[config.mk]
export PLATFORM = asap7
export DESIGN_NAME = pipeline_stall_controller
export DESIGN_NICKNAME = d
export VERILOG_FILES = /design/src/rtl/pipeline_stall_controller.sv
export SDC_FILE = /design/constraint.sdc
export NUM_CORES = 1
export LEC_CHECK = 0
export BUFFER_PORTS_ARGS = -buffer_cell BUFx2_ASAP7_75t_R
export CORE_UTILIZATION = 35
export CORNER = BC
export CTS_CLUSTER_DIAMETER = 8
export DETAILED_ROUTE_END_ITERATION = 8
export SLEW_MARGIN = 20
export SYNTH_ARGS = -nofsm -noshare
export SYNTH_HDL_FRONTEND = slang
export SYNTH_SLANG_ARGS = --single-unit
[constraint.sdc]
# times in ps, capacitances in fF
create_clock -name clk -period 325 [get_ports clk]
set_clock_uncertainty 15 [all_clocks]
set_input_delay 48.75 -clock clk [delete_from_list [all_inputs] [get_ports clk]]
set_output_delay 48.75 -clock clk [all_outputs]
set_load 3 [all_outputs]
[src/rtl/pipeline_stall_controller.sv]
// Pipeline stall/flush controller: arbitrates memory-wait, branch-redirect and
// load-use requests into PC / IF/ID / ID/EX / back-end register controls, and
// keeps saturating performance counters.
module pipeline_stall_controller #(
  parameter int CNT_W       = 16,
  parameter int MEM_TIMEOUT = 64
) (
  input  logic             clk,
  input  logic             reset,
  input  logic             hazard_stall,
  input  logic             branch_taken,
  input  logic             dmem_req,
  input  logic             dmem_ready,
  input  logic             clear_counters,
  output logic             pc_write,
  output logic             if_id_write,
  output logic             if_id_flush,
  output logic             id_ex_bubble,
  output logic             pipe_hold,
  output logic             mem_timeout,
  output logic [CNT_W-1:0] stall_cnt,
  output logic [CNT_W-1:0] flush_cnt,
  output logic [CNT_W-1:0] memwait_cnt
);

  localparam int WAIT_W = $clog2(MEM_TIMEOUT + 1);
  localparam logic [WAIT_W-1:0] WAIT_MAX = WAIT_W'(MEM_TIMEOUT);
  localparam logic [CNT_W-1:0]  CNT_MAX  = '1;

  typedef enum logic {RUN, MEM_WAIT} state_t;
  typedef enum logic [1:0] {NORMAL, REDIRECT, BUBBLE, FREEZE} action_t;

  state_t            state, stateNext;
  action_t           act;
  logic [WAIT_W-1:0] waitCnt, waitNext;

  // Arbitration: an unfinished memory access freezes everything; otherwise
  // redirect beats bubble because the stalled instruction is flushed anyway.
  always_comb begin
    act       = NORMAL;
    stateNext = RUN;
    if ((state == RUN && dmem_req && !dmem_ready) || (state == MEM_WAIT && !dmem_ready)) begin
      act       = FREEZE;
      stateNext = MEM_WAIT;
    end else if (branch_taken) begin
      act = REDIRECT;
    end else if (hazard_stall) begin
      act = BUBBLE;
    end
  end

  // Decode the chosen action into register controls; reset forces a safe NOP fill.
  always_comb begin
    pc_write     = 1'b0;
    if_id_write  = 1'b0;
    if_id_flush  = 1'b0;
    id_ex_bubble = 1'b0;
    pipe_hold    = 1'b0;
    if (reset) begin
      if_id_flush  = 1'b1;
      id_ex_bubble = 1'b1;
    end else begin
      unique case (act)
        NORMAL:   begin pc_write = 1'b1; if_id_write = 1'b1; end
        REDIRECT: begin
          pc_write     = 1'b1;
          if_id_write  = 1'b1;
          if_id_flush  = 1'b1;
          id_ex_bubble = 1'b1;
        end
        BUBBLE:   id_ex_bubble = 1'b1;
        FREEZE:   pipe_hold    = 1'b1;
        default:  ;
      endcase
    end
  end

  // Wait length after this cycle: restarts at 1 on entry, saturates at the timeout.
  always_comb begin
    waitNext = waitCnt;
    if (act == FREEZE) begin
      if (state == RUN)           waitNext = WAIT_W'(1);
      else if (waitCnt != WAIT_MAX) waitNext = waitCnt + WAIT_W'(1);
    end
  end

  // State and wait-length registers; clear_counters leaves wait tracking alone.
  always_ff @(posedge clk or posedge reset) begin
    if (reset) begin
      state   <= RUN;
      waitCnt <= '0;
    end else begin
      state   <= stateNext;
      waitCnt <= waitNext;
    end
  end

  // Sticky timeout flag and saturating event counters; clear wins over any update.
  always_ff @(posedge clk or posedge reset) begin
    if (reset) begin
      mem_timeout <= 1'b0;
      stall_cnt   <= '0;
      flush_cnt   <= '0;
      memwait_cnt <= '0;
    end else if (clear_counters) begin
      mem_timeout <= 1'b0;
      stall_cnt   <= '0;
      flush_cnt   <= '0;
      memwait_cnt <= '0;
    end else begin
      if (act == FREEZE && waitNext == WAIT_MAX) mem_timeout <= 1'b1;
      if (act == BUBBLE   && stall_cnt   != CNT_MAX) stall_cnt   <= stall_cnt + 1'b1;
      if (act == REDIRECT && flush_cnt   != CNT_MAX) flush_cnt   <= flush_cnt + 1'b1;
      if (act == FREEZE   && memwait_cnt != CNT_MAX) memwait_cnt <= memwait_cnt + 1'b1;
    end
  end

endmodule

==> metrics.txt, run 1 <==
status complete, no violations; Arrival @ worst endpoint 298 ps; Max Slew Vio Count 0; Initial DRT Pass Iterations 3; number of sinks handled by clock tree synthesis 57; final period demand of the worst path 280 ps; placed wire-length estimate 722 um; TritonCTS Buffers 9; post-synthesis to final-layout area growth 21.2%; reg-to-reg slack, setup 45 ps; worst-case reg-to-reg path depth 5; proportion of power drawn by flip-flops and latches 34.3%; fraction of final layout cells with drive strength greater than 1 25.6%; crit path launch type register; crit path launch memwait_cnt[0]; # Max-Cap Violations 0; core area 136 um^2; post-layout util 43.3%; total routing resource utilization after global routing 6.62%; Slew @ Worst Pin 82.5 ps; area enclosed by the die boundary 190 um^2; post-route DRC violation count 0; Routed WL per cell 1.76 um; sequential cell area fraction in the yosys report 44.5%; number of nets with antenna violations after routing 0; vias in the first global route 3394; endpoint of the most critical register-to-register path memwait_cnt[9]; upper clock frequency limit 3570 MHz; fraction of power spent switching nets 30.7%; critical path capture point type register; headroom to the max-slew limit 74.2%; Worst-Skew Late Latency 46 ps; vertical die dimension 13.8 um; drt first-iter violations 104; post-synthesis register bit count 57; areal power density over the cells 8470 nW/um^2; overall via count from detail_route 3655; clock tree from TritonCTS built; wire length of the first global-routing pass 1620 um; Leakage Power 27.8 nW; wire length reported by the detailed router 1010 um; fraction of power consumed by combinational cells 13.3%; Yosys top cell by area DFFASRHQNx1; maximum VDD drop 2.11 mV; Cells after Synth 364; type of the worst min-delay path in2async; starting density of the core 35.7%; Syn Area/Cell 0.133 um^2; Sw Pwr 0.153 mW; largest cells by area after synthesis DFFASRHQNx1 45%, INVx1 6.1%, AND3x1 4.3%, OAI21x1 4.3%, OR4x1 4.2%; final-report hold violation count 0; part of the total power dissipated in the clock network 52.4%; most frequent standard cell in the layout excluding fill and tap cells INVx1; Port Buffer Count 60; Cell Area, Synth 48.5 um^2; largest net degree at the start of global routing 30; RSZ-0062 raised after global routing no; portion of synthesized cell area occupied by the leading cell type 44.5%; H-tree Lvls 3; final worst path period share 86.2%; clock tree root buffer cell BUFx4; sum of overflow across all layers after global routing 0; Horiz. Die Dim 13.8 um; Hold WS 3.09 ps; buffer levels on the longest clock path 2; final setup violation count 0; # rows 43; routed via count divided by cell count 6.41; CP Data Required Time 343 ps; peak fanout along the critical path 12; antenna cell count 0; worst setup path endpoint memwait_cnt[9]; number of resized instances in the post-cts repair step 0; leading cell types in the layout, fill and taps excluded 68 x INVx1, 63 x BUFx2, 57 x DFFASRHQNx1, 57 x TIEHIx1, 24 x AND3x1; worst reg2reg startpoint memwait_cnt[0]; internal power 0.345 mW; number of distinct standard cells referenced by the synthesized netlist 30; CP Class reg2reg; Boundary Pins 61; final-stage net count 486; final total negative setup slack 0 ps; warning count from the yosys run 1; global placer's final weighted congestion 0.529; clock-pin slew of the registers on the worst-case setup and hold paths 15 ps
[sequential cells by signal (all words and copies together) (netlist names)]
signal       flops
state            1
mem_timeout      1
waitCnt          7
flush_cnt       16
memwait_cnt     16
stall_cnt       16
[how the worst min path moves through the flow]
stage / start / endpoint
6_report: reset / stall_cnt[12]
2_1_floorplan: flush_cnt[15] / flush_cnt[15]
3_3_place_gp: flush_cnt[15] / flush_cnt[15]
3_5_place_dp: flush_cnt[15] / flush_cnt[15]
5_1_grt: reset / stall_cnt[12]
4_1_cts: reset / stall_cnt[12]
[power by group through the flow]
stage / combinational, mW / sequential [mW] / clock (mW)
finish: 0.0663 / 0.171 / 0.261
global route: 0.0706 / 0.171 / 0.274
CTS: 0.0668 / 0.171 / 0.266
detailed placement: 0.0664 / 0.175 / 0
global placement: 0.0658 / 0.175 / 0
floorplan: 0.0612 / 0.171 / 0
[per-stage QoR]
stage | total power, mW | std cells | cell area, um^2 | worst slack (ps)
floorplan | 0.233 | 420 | 51.0 | 14.6
global placement | 0.241 | 553 | 56.7 | 52.4
detailed placement | 0.241 | 553 | 56.7 | 47.4
CTS | 0.504 | 570 | 58.8 | 44.7
global route | 0.516 | 570 | 58.8 | 36.1
finish | 0.498 | 570 | 58.8 | 44.8
[metal layers]
| layer | wire length, um | up-vias | track usage, % |
|---|---|---|---|
| M4 | 88 | 42 | 2.32 |
| M6 | 0 | 0 | 0 |
| M2 | 391 | 2037 | 14.8 |
| M3 | 494 | 179 | 12.7 |
| M5 | 32 | 0 | 2.72 |
| M1 | - | 1397 | - |
| M7 | 0 | - | 0 |
[cells in the mapped netlist]
cell type / number
AND2x2: 8
AND2x4: 1
AND3x1: 24
AND3x2: 1
AND4x1: 3
AND5x1: 2
AO21x1: 22
AO32x1: 2
AOI21x1: 13
BUFx2: 11
BUFx3: 2
BUFx4f: 2
BUFx6f: 3
DFFASRHQNx1: 57
INVx1: 68
NAND2x1: 17
NOR2x1: 18
NOR3x1: 3
OA211x2: 11
OA21x2: 9
OAI21x1: 18
OR2x2: 8
OR3x1: 21
OR3x4: 2
OR4x1: 20
OR4x2: 1
OR5x1: 10
TIEHIx1: 1
XNOR2x1: 5
XNOR2x2: 1
[cell families (layout without fill, tap and decap cells)]
logic type	count (synthesis)	in the layout	synth area share, %
AND/OR/NAND/NOR	139	139	27.3
other	1	57	0.0901
XOR/XNOR	6	6	2.13
buffers and inverters	86	150	9.52
flip-flops	57	57	44.5
AO/OA/AOI/OAI	75	75	16.4
[area by class of cell]
type,count,area [um^2]
Timing Repair Buffer,66,4.88
Tie cell,57,2.49
Inverter,68,2.97
Sequential cell,57,21.6
Fill cell,766,77.2
Multi-Input combinational cell,220,22.3
Clock buffer,16,2.11
Tap cell,86,2.51
[what timing repair did]
action / 4_1_cts / 5_1_grt
setup buffers: 0 / 0
endpoints found under the hold margin: 1 / 0
hold buffers: 1 / 0
endpoints found under the setup margin: 0 / 0
[worst max-delay path: stages (launching register included)]
cell         delay, ps
DFFASRHQNx1         62
OR5x1               51
OR4x1               47
OAI21x1             43
OR5x1               29
AND3x1              18
Note: power is estimated with default switching activity, not from simulation.
==> run 2: changes to the inputs <==
==> constraint.sdc (replaced) <==
# times in ps, capacitances in fF
create_clock -name clk -period 325 [get_ports clk]
set_clock_uncertainty 15 [all_clocks]
set_input_delay 65 -clock clk [delete_from_list [all_inputs] [get_ports clk]]
set_output_delay 65 -clock clk [all_outputs]
set_load 3 [all_outputs]
==> metrics.txt, run 2 (synthesis results as in run 1) <==
slowest cell delay on critical path 51 ps; vias in the first global route 3362; Horiz. Die Dim 13.8 um; H-tree Lvls 3; Arrival @ worst endpoint 232 ps; final setup violation count 0; total routing resource utilization after global routing 6.46%; sum of overflow across all layers after global routing 0; minimum setup slack after placement 35.4 ps; CP Class reg2out; starting density of the core 35.7%; crit path launch type register; clock-pin slew of the registers on the worst-case setup and hold paths 14 ps; buffers and inverters on the worst path 2; placed wire-length estimate 724 um; overall power consumption 0.495 mW; headroom to the max-slew limit 73.8%; number of resized instances in the post-cts repair step 0; Final Non-Filler Cells 568; upper clock frequency limit 3210 MHz; worst path cell trace AO21x1, INVx1, AND2x2, BUFx2; maximum VDD drop 3.70 mV; areal power density over the cells 8420 nW/um^2; area enclosed by the die boundary 190 um^2; wire length reported by the detailed router 973 um; post-CTS setup buffer count 0; clock tree from TritonCTS built; area of all placed cells without fillers 58.8 um^2; type of the worst min-delay path in2async; antenna cell count 0; setup ws final 13.3 ps; routed via count divided by cell count 6.26; critical path capture point type output port; most frequent standard cell in the layout excluding fill and tap cells INVx1; final worst path period share 95.9%; drt first-iter violations 47; post-synthesis to final-layout area growth 21.1%; final-report hold violation count 0; Routed WL per cell 1.71 um; hold-fix buffer count after cts 0; TritonCTS Buffers 9; core area 136 um^2; standard cell area after detailed placement 56.6 um^2; gate family responsible for the most delay along the worst path buffers and inverters; number of sinks handled by clock tree synthesis 57; Leakage Power 27.7 nW; # rows 43; vertical die dimension 13.8 um; wire length of the first global-routing pass 1600 um; Hold WS 4.57 ps; Largest regs flush_cnt x16, memwait_cnt x16, stall_cnt x16; final-stage net count 484; leading cell types in the layout, fill and taps excluded 67 x INVx1, 62 x BUFx2, 57 x DFFASRHQNx1, 57 x TIEHIx1, 24 x AND3x1; status complete, no violations; Initial DRT Pass Iterations 3; buffer levels on the longest clock path 2; DP Cell Count 552; overall via count from detail_route 3555; clock tree root buffer cell BUFx4; post-route DRC violation count 0; Port Buffer Count 60; global placer's final weighted congestion 0.524; fraction of final layout cells with drive strength greater than 1 25.5%; Slew @ Worst Pin 84.0 ps; number of nets with antenna violations after routing 0; final total negative setup slack 0 ps; Worst-Skew Late Latency 47 ps; largest net degree at the start of global routing 30; slowest cell on the critical path DFFASRHQNx1; Boundary Pins 61; post-layout util 43.2%; peak fanout along the critical path 14; # Max-Cap Violations 0; Max Slew Vio Count 0; final period demand of the worst path 312 ps; CP Data Required Time 245 ps; RSZ-0062 raised after global routing no
run 2: layout make-up:
cell class                 instances  area, um^2
fill                             735        77.3
multi-input combinational        220        22.3
sequential                        57        21.6
timing repair buffer              64        4.78
inverter                          68        2.99
tap                               86        2.51
tie                               57        2.49
clock buffer                      16        2.11
run 2: routing by layer:
metal  routed length (um)  share of wire, %  vias to the layer above  global-route usage, %
M3                    463                48                      175                   12.1
M7                      0                 0                        -                      0
M4                    103                11                       37                   3.54
M5                     25               2.6                        0                   1.53
M6                      0                 0                        0                      0
M2                    381                39                     1949                   14.6
M1                      -                 -                     1394                      -
run 2: path summary, 6_finish.rpt:
| check | startpoint | end | slack [ps] | depth (start not counted) |
|---|---|---|---|---|
| max in group asynchronous | reset | flush_cnt[2] | 238 | 3 |
| min in group clk | memwait_cnt[11] | memwait_cnt[11] | 28 | 1 |
| min | reset | stall_cnt[12] | 5 | 2 |
| min reg2reg | memwait_cnt[11] | memwait_cnt[11] | 28 | 1 |
| max reg2reg | memwait_cnt[0] | memwait_cnt[9] | 44 | 5 |
| max | state | pipe_hold | 13 | 4 |
run 2: report_power, final:
part / internal [mW] / switching [mW]
Clock: 0.162 / 0.0951
Combinational: 0.0226 / 0.0435
Sequential: 0.160 / 0.0112
==> run 3: changes to the inputs <==
GPL_TIMING_DRIVEN = 0   (was unset)
==> metrics.txt, run 3 (synthesis results as in run 1) <==
Hold WS 27.9 ps; core area 136 um^2; endpoint of the most critical register-to-register path memwait_cnt[6]; RSZ-0062 raised after global routing no; headroom to the max-slew limit 35.2%; wire length reported by the detailed router 1050 um; post-layout util 43.6%; peak fanout along the critical path 59; origin of the worst min-delay path memwait_cnt[11]; area of all placed cells without fillers 59.3 um^2; length of routed M4 wiring 94 um; H-tree Lvls 3; cell mode on critical path BUFx2; amount of wire on M3 after detailed routing 496 um; fraction of power consumed by combinational cells 17.2%; leading cell types in the layout, fill and taps excluded 76 x BUFx2, 67 x INVx1, 57 x DFFASRHQNx1, 57 x TIEHIx1, 24 x AND3x1; Sw Pwr 0.149 mW; final period demand of the worst path 316 ps; Arrival @ worst endpoint 236 ps; type of the worst min-delay path reg2reg; part of the total power dissipated in the clock network 44.0%; CP Class in2out; Leakage Power 28.4 nW; antenna cell count 0; wire length of the first global-routing pass 1690 um; maximum VDD drop 2.19 mV; overall power consumption 0.434 mW; Initial DRT Pass Iterations 5; most frequent standard cell in the layout excluding fill and tap cells BUFx2; fraction of final layout cells with drive strength greater than 1 27.5%; post-CTS setup buffer count 0; CP Data Required Time 245 ps; # rows 43; vias in the first global route 3511; critical path capture point type output port; number of resized instances in the post-cts repair step 0; worst-case reg-to-reg path depth 8; slowest cell delay on critical path 67 ps; Final Non-Filler Cells 581; post-route DRC violation count 0; number of sinks handled by clock tree synthesis 57; clock-pin slew of the registers on the worst-case setup and hold paths 14 ps; Max Slew Vio Count 0; reg-to-reg slack, setup 71 ps; instance count along the most critical hold path 1; Largest regs flush_cnt x16, memwait_cnt x16, stall_cnt x16; largest net degree at the start of global routing 60; worst reg2reg startpoint state; final total negative setup slack 0 ps; drt first-iter violations 102; fraction of power spent switching nets 34.3%; number of nets with antenna violations after routing 0; final worst path period share 97.3%; DP Cell Count 566; Boundary Pins 61; internal power 0.285 mW; Slew @ Worst Pin 207 ps; routed via count divided by cell count 6.43; Horiz. Die Dim 13.8 um; vertical die dimension 13.8 um; areal power density over the cells 7320 nW/um^2; hold-fix buffer count after cts 0; status complete, no violations; final-report hold violation count 0; overall via count from detail_route 3733; setup ws final 8.68 ps; # Max-Cap Violations 0; Port Buffer Count 60; clock tree root buffer cell BUFx4; minimum setup slack after placement 12.0 ps; proportion of power drawn by flip-flops and latches 38.8%; post-synthesis to final-layout area growth 22.3%; standard cell area after detailed placement 57.9 um^2; worst hold path endpoint memwait_cnt[11]; crit path launch type input pin; TritonCTS Buffers 9; M2 wire length 425 um; worst path cell trace BUFx2, INVx2, AND3x1, BUFx2, BUFx2; buffer levels on the longest clock path 2; final setup violation count 0; final-stage net count 498; Routed WL per cell 1.80 um; Worst-Skew Late Latency 46 ps; placed wire-length estimate 762 um; global placer's final weighted congestion 0.530; starting density of the core 35.7%; area enclosed by the die boundary 190 um^2; sum of overflow across all layers after global routing 0; total routing resource utilization after global routing 6.86%; upper clock frequency limit 3160 MHz; slowest cell on the critical path INVx2; clock tree from TritonCTS built
-- run 3: how the worst max path moves through the flow --
stage,cells after the start,slack [ps],from,endpoint
floorplan,3,53,reset,pc_write
global placement,5,14,reset,pc_write
detailed placement,5,12,reset,pc_write
CTS,6,14,state,pipe_hold
global route,5,2,reset,pc_write
finish,5,9,reset,pc_write
-- run 3: power groups by stage --
stage	combinational (mW)	sequential [mW]	clock (mW)
finish	0.0749	0.168	0.191
global route	0.0792	0.169	0.203
CTS	0.0750	0.168	0.195
detailed placement	0.0748	0.172	0
global placement	0.0743	0.172	0
floorplan	0.0612	0.171	0
-- run 3: area by class of cell --
cell class | instances | area, um^2
repair buffers | 60 | 4.37
well taps | 86 | 2.51
clock buffers | 15 | 1.46
multi-input cells | 220 | 22.3
fillers | 773 | 76.7
flip-flops and latches | 57 | 21.6
tie cells | 57 | 2.49
plain buffers | 18 | 1.65
inverters | 68 | 2.99
-- run 3: per-layer routing --
metal | GRT usage (%) | share of wire [%] | vias up
M6 | 0 | 0 | 0
M3 | 13.1 | 47 | 179
M1 | - | - | 1420
M5 | 2.70 | 3.1 | 0
M7 | 0 | 0 | -
M2 | 15.7 | 41 | 2093
M4 | 2.26 | 9.0 | 41
-- run 3: worst max-delay path, delay by kind of cell --
kind,cells,cell delay (ps)
simple gates,1,40
buf+inv,4,110
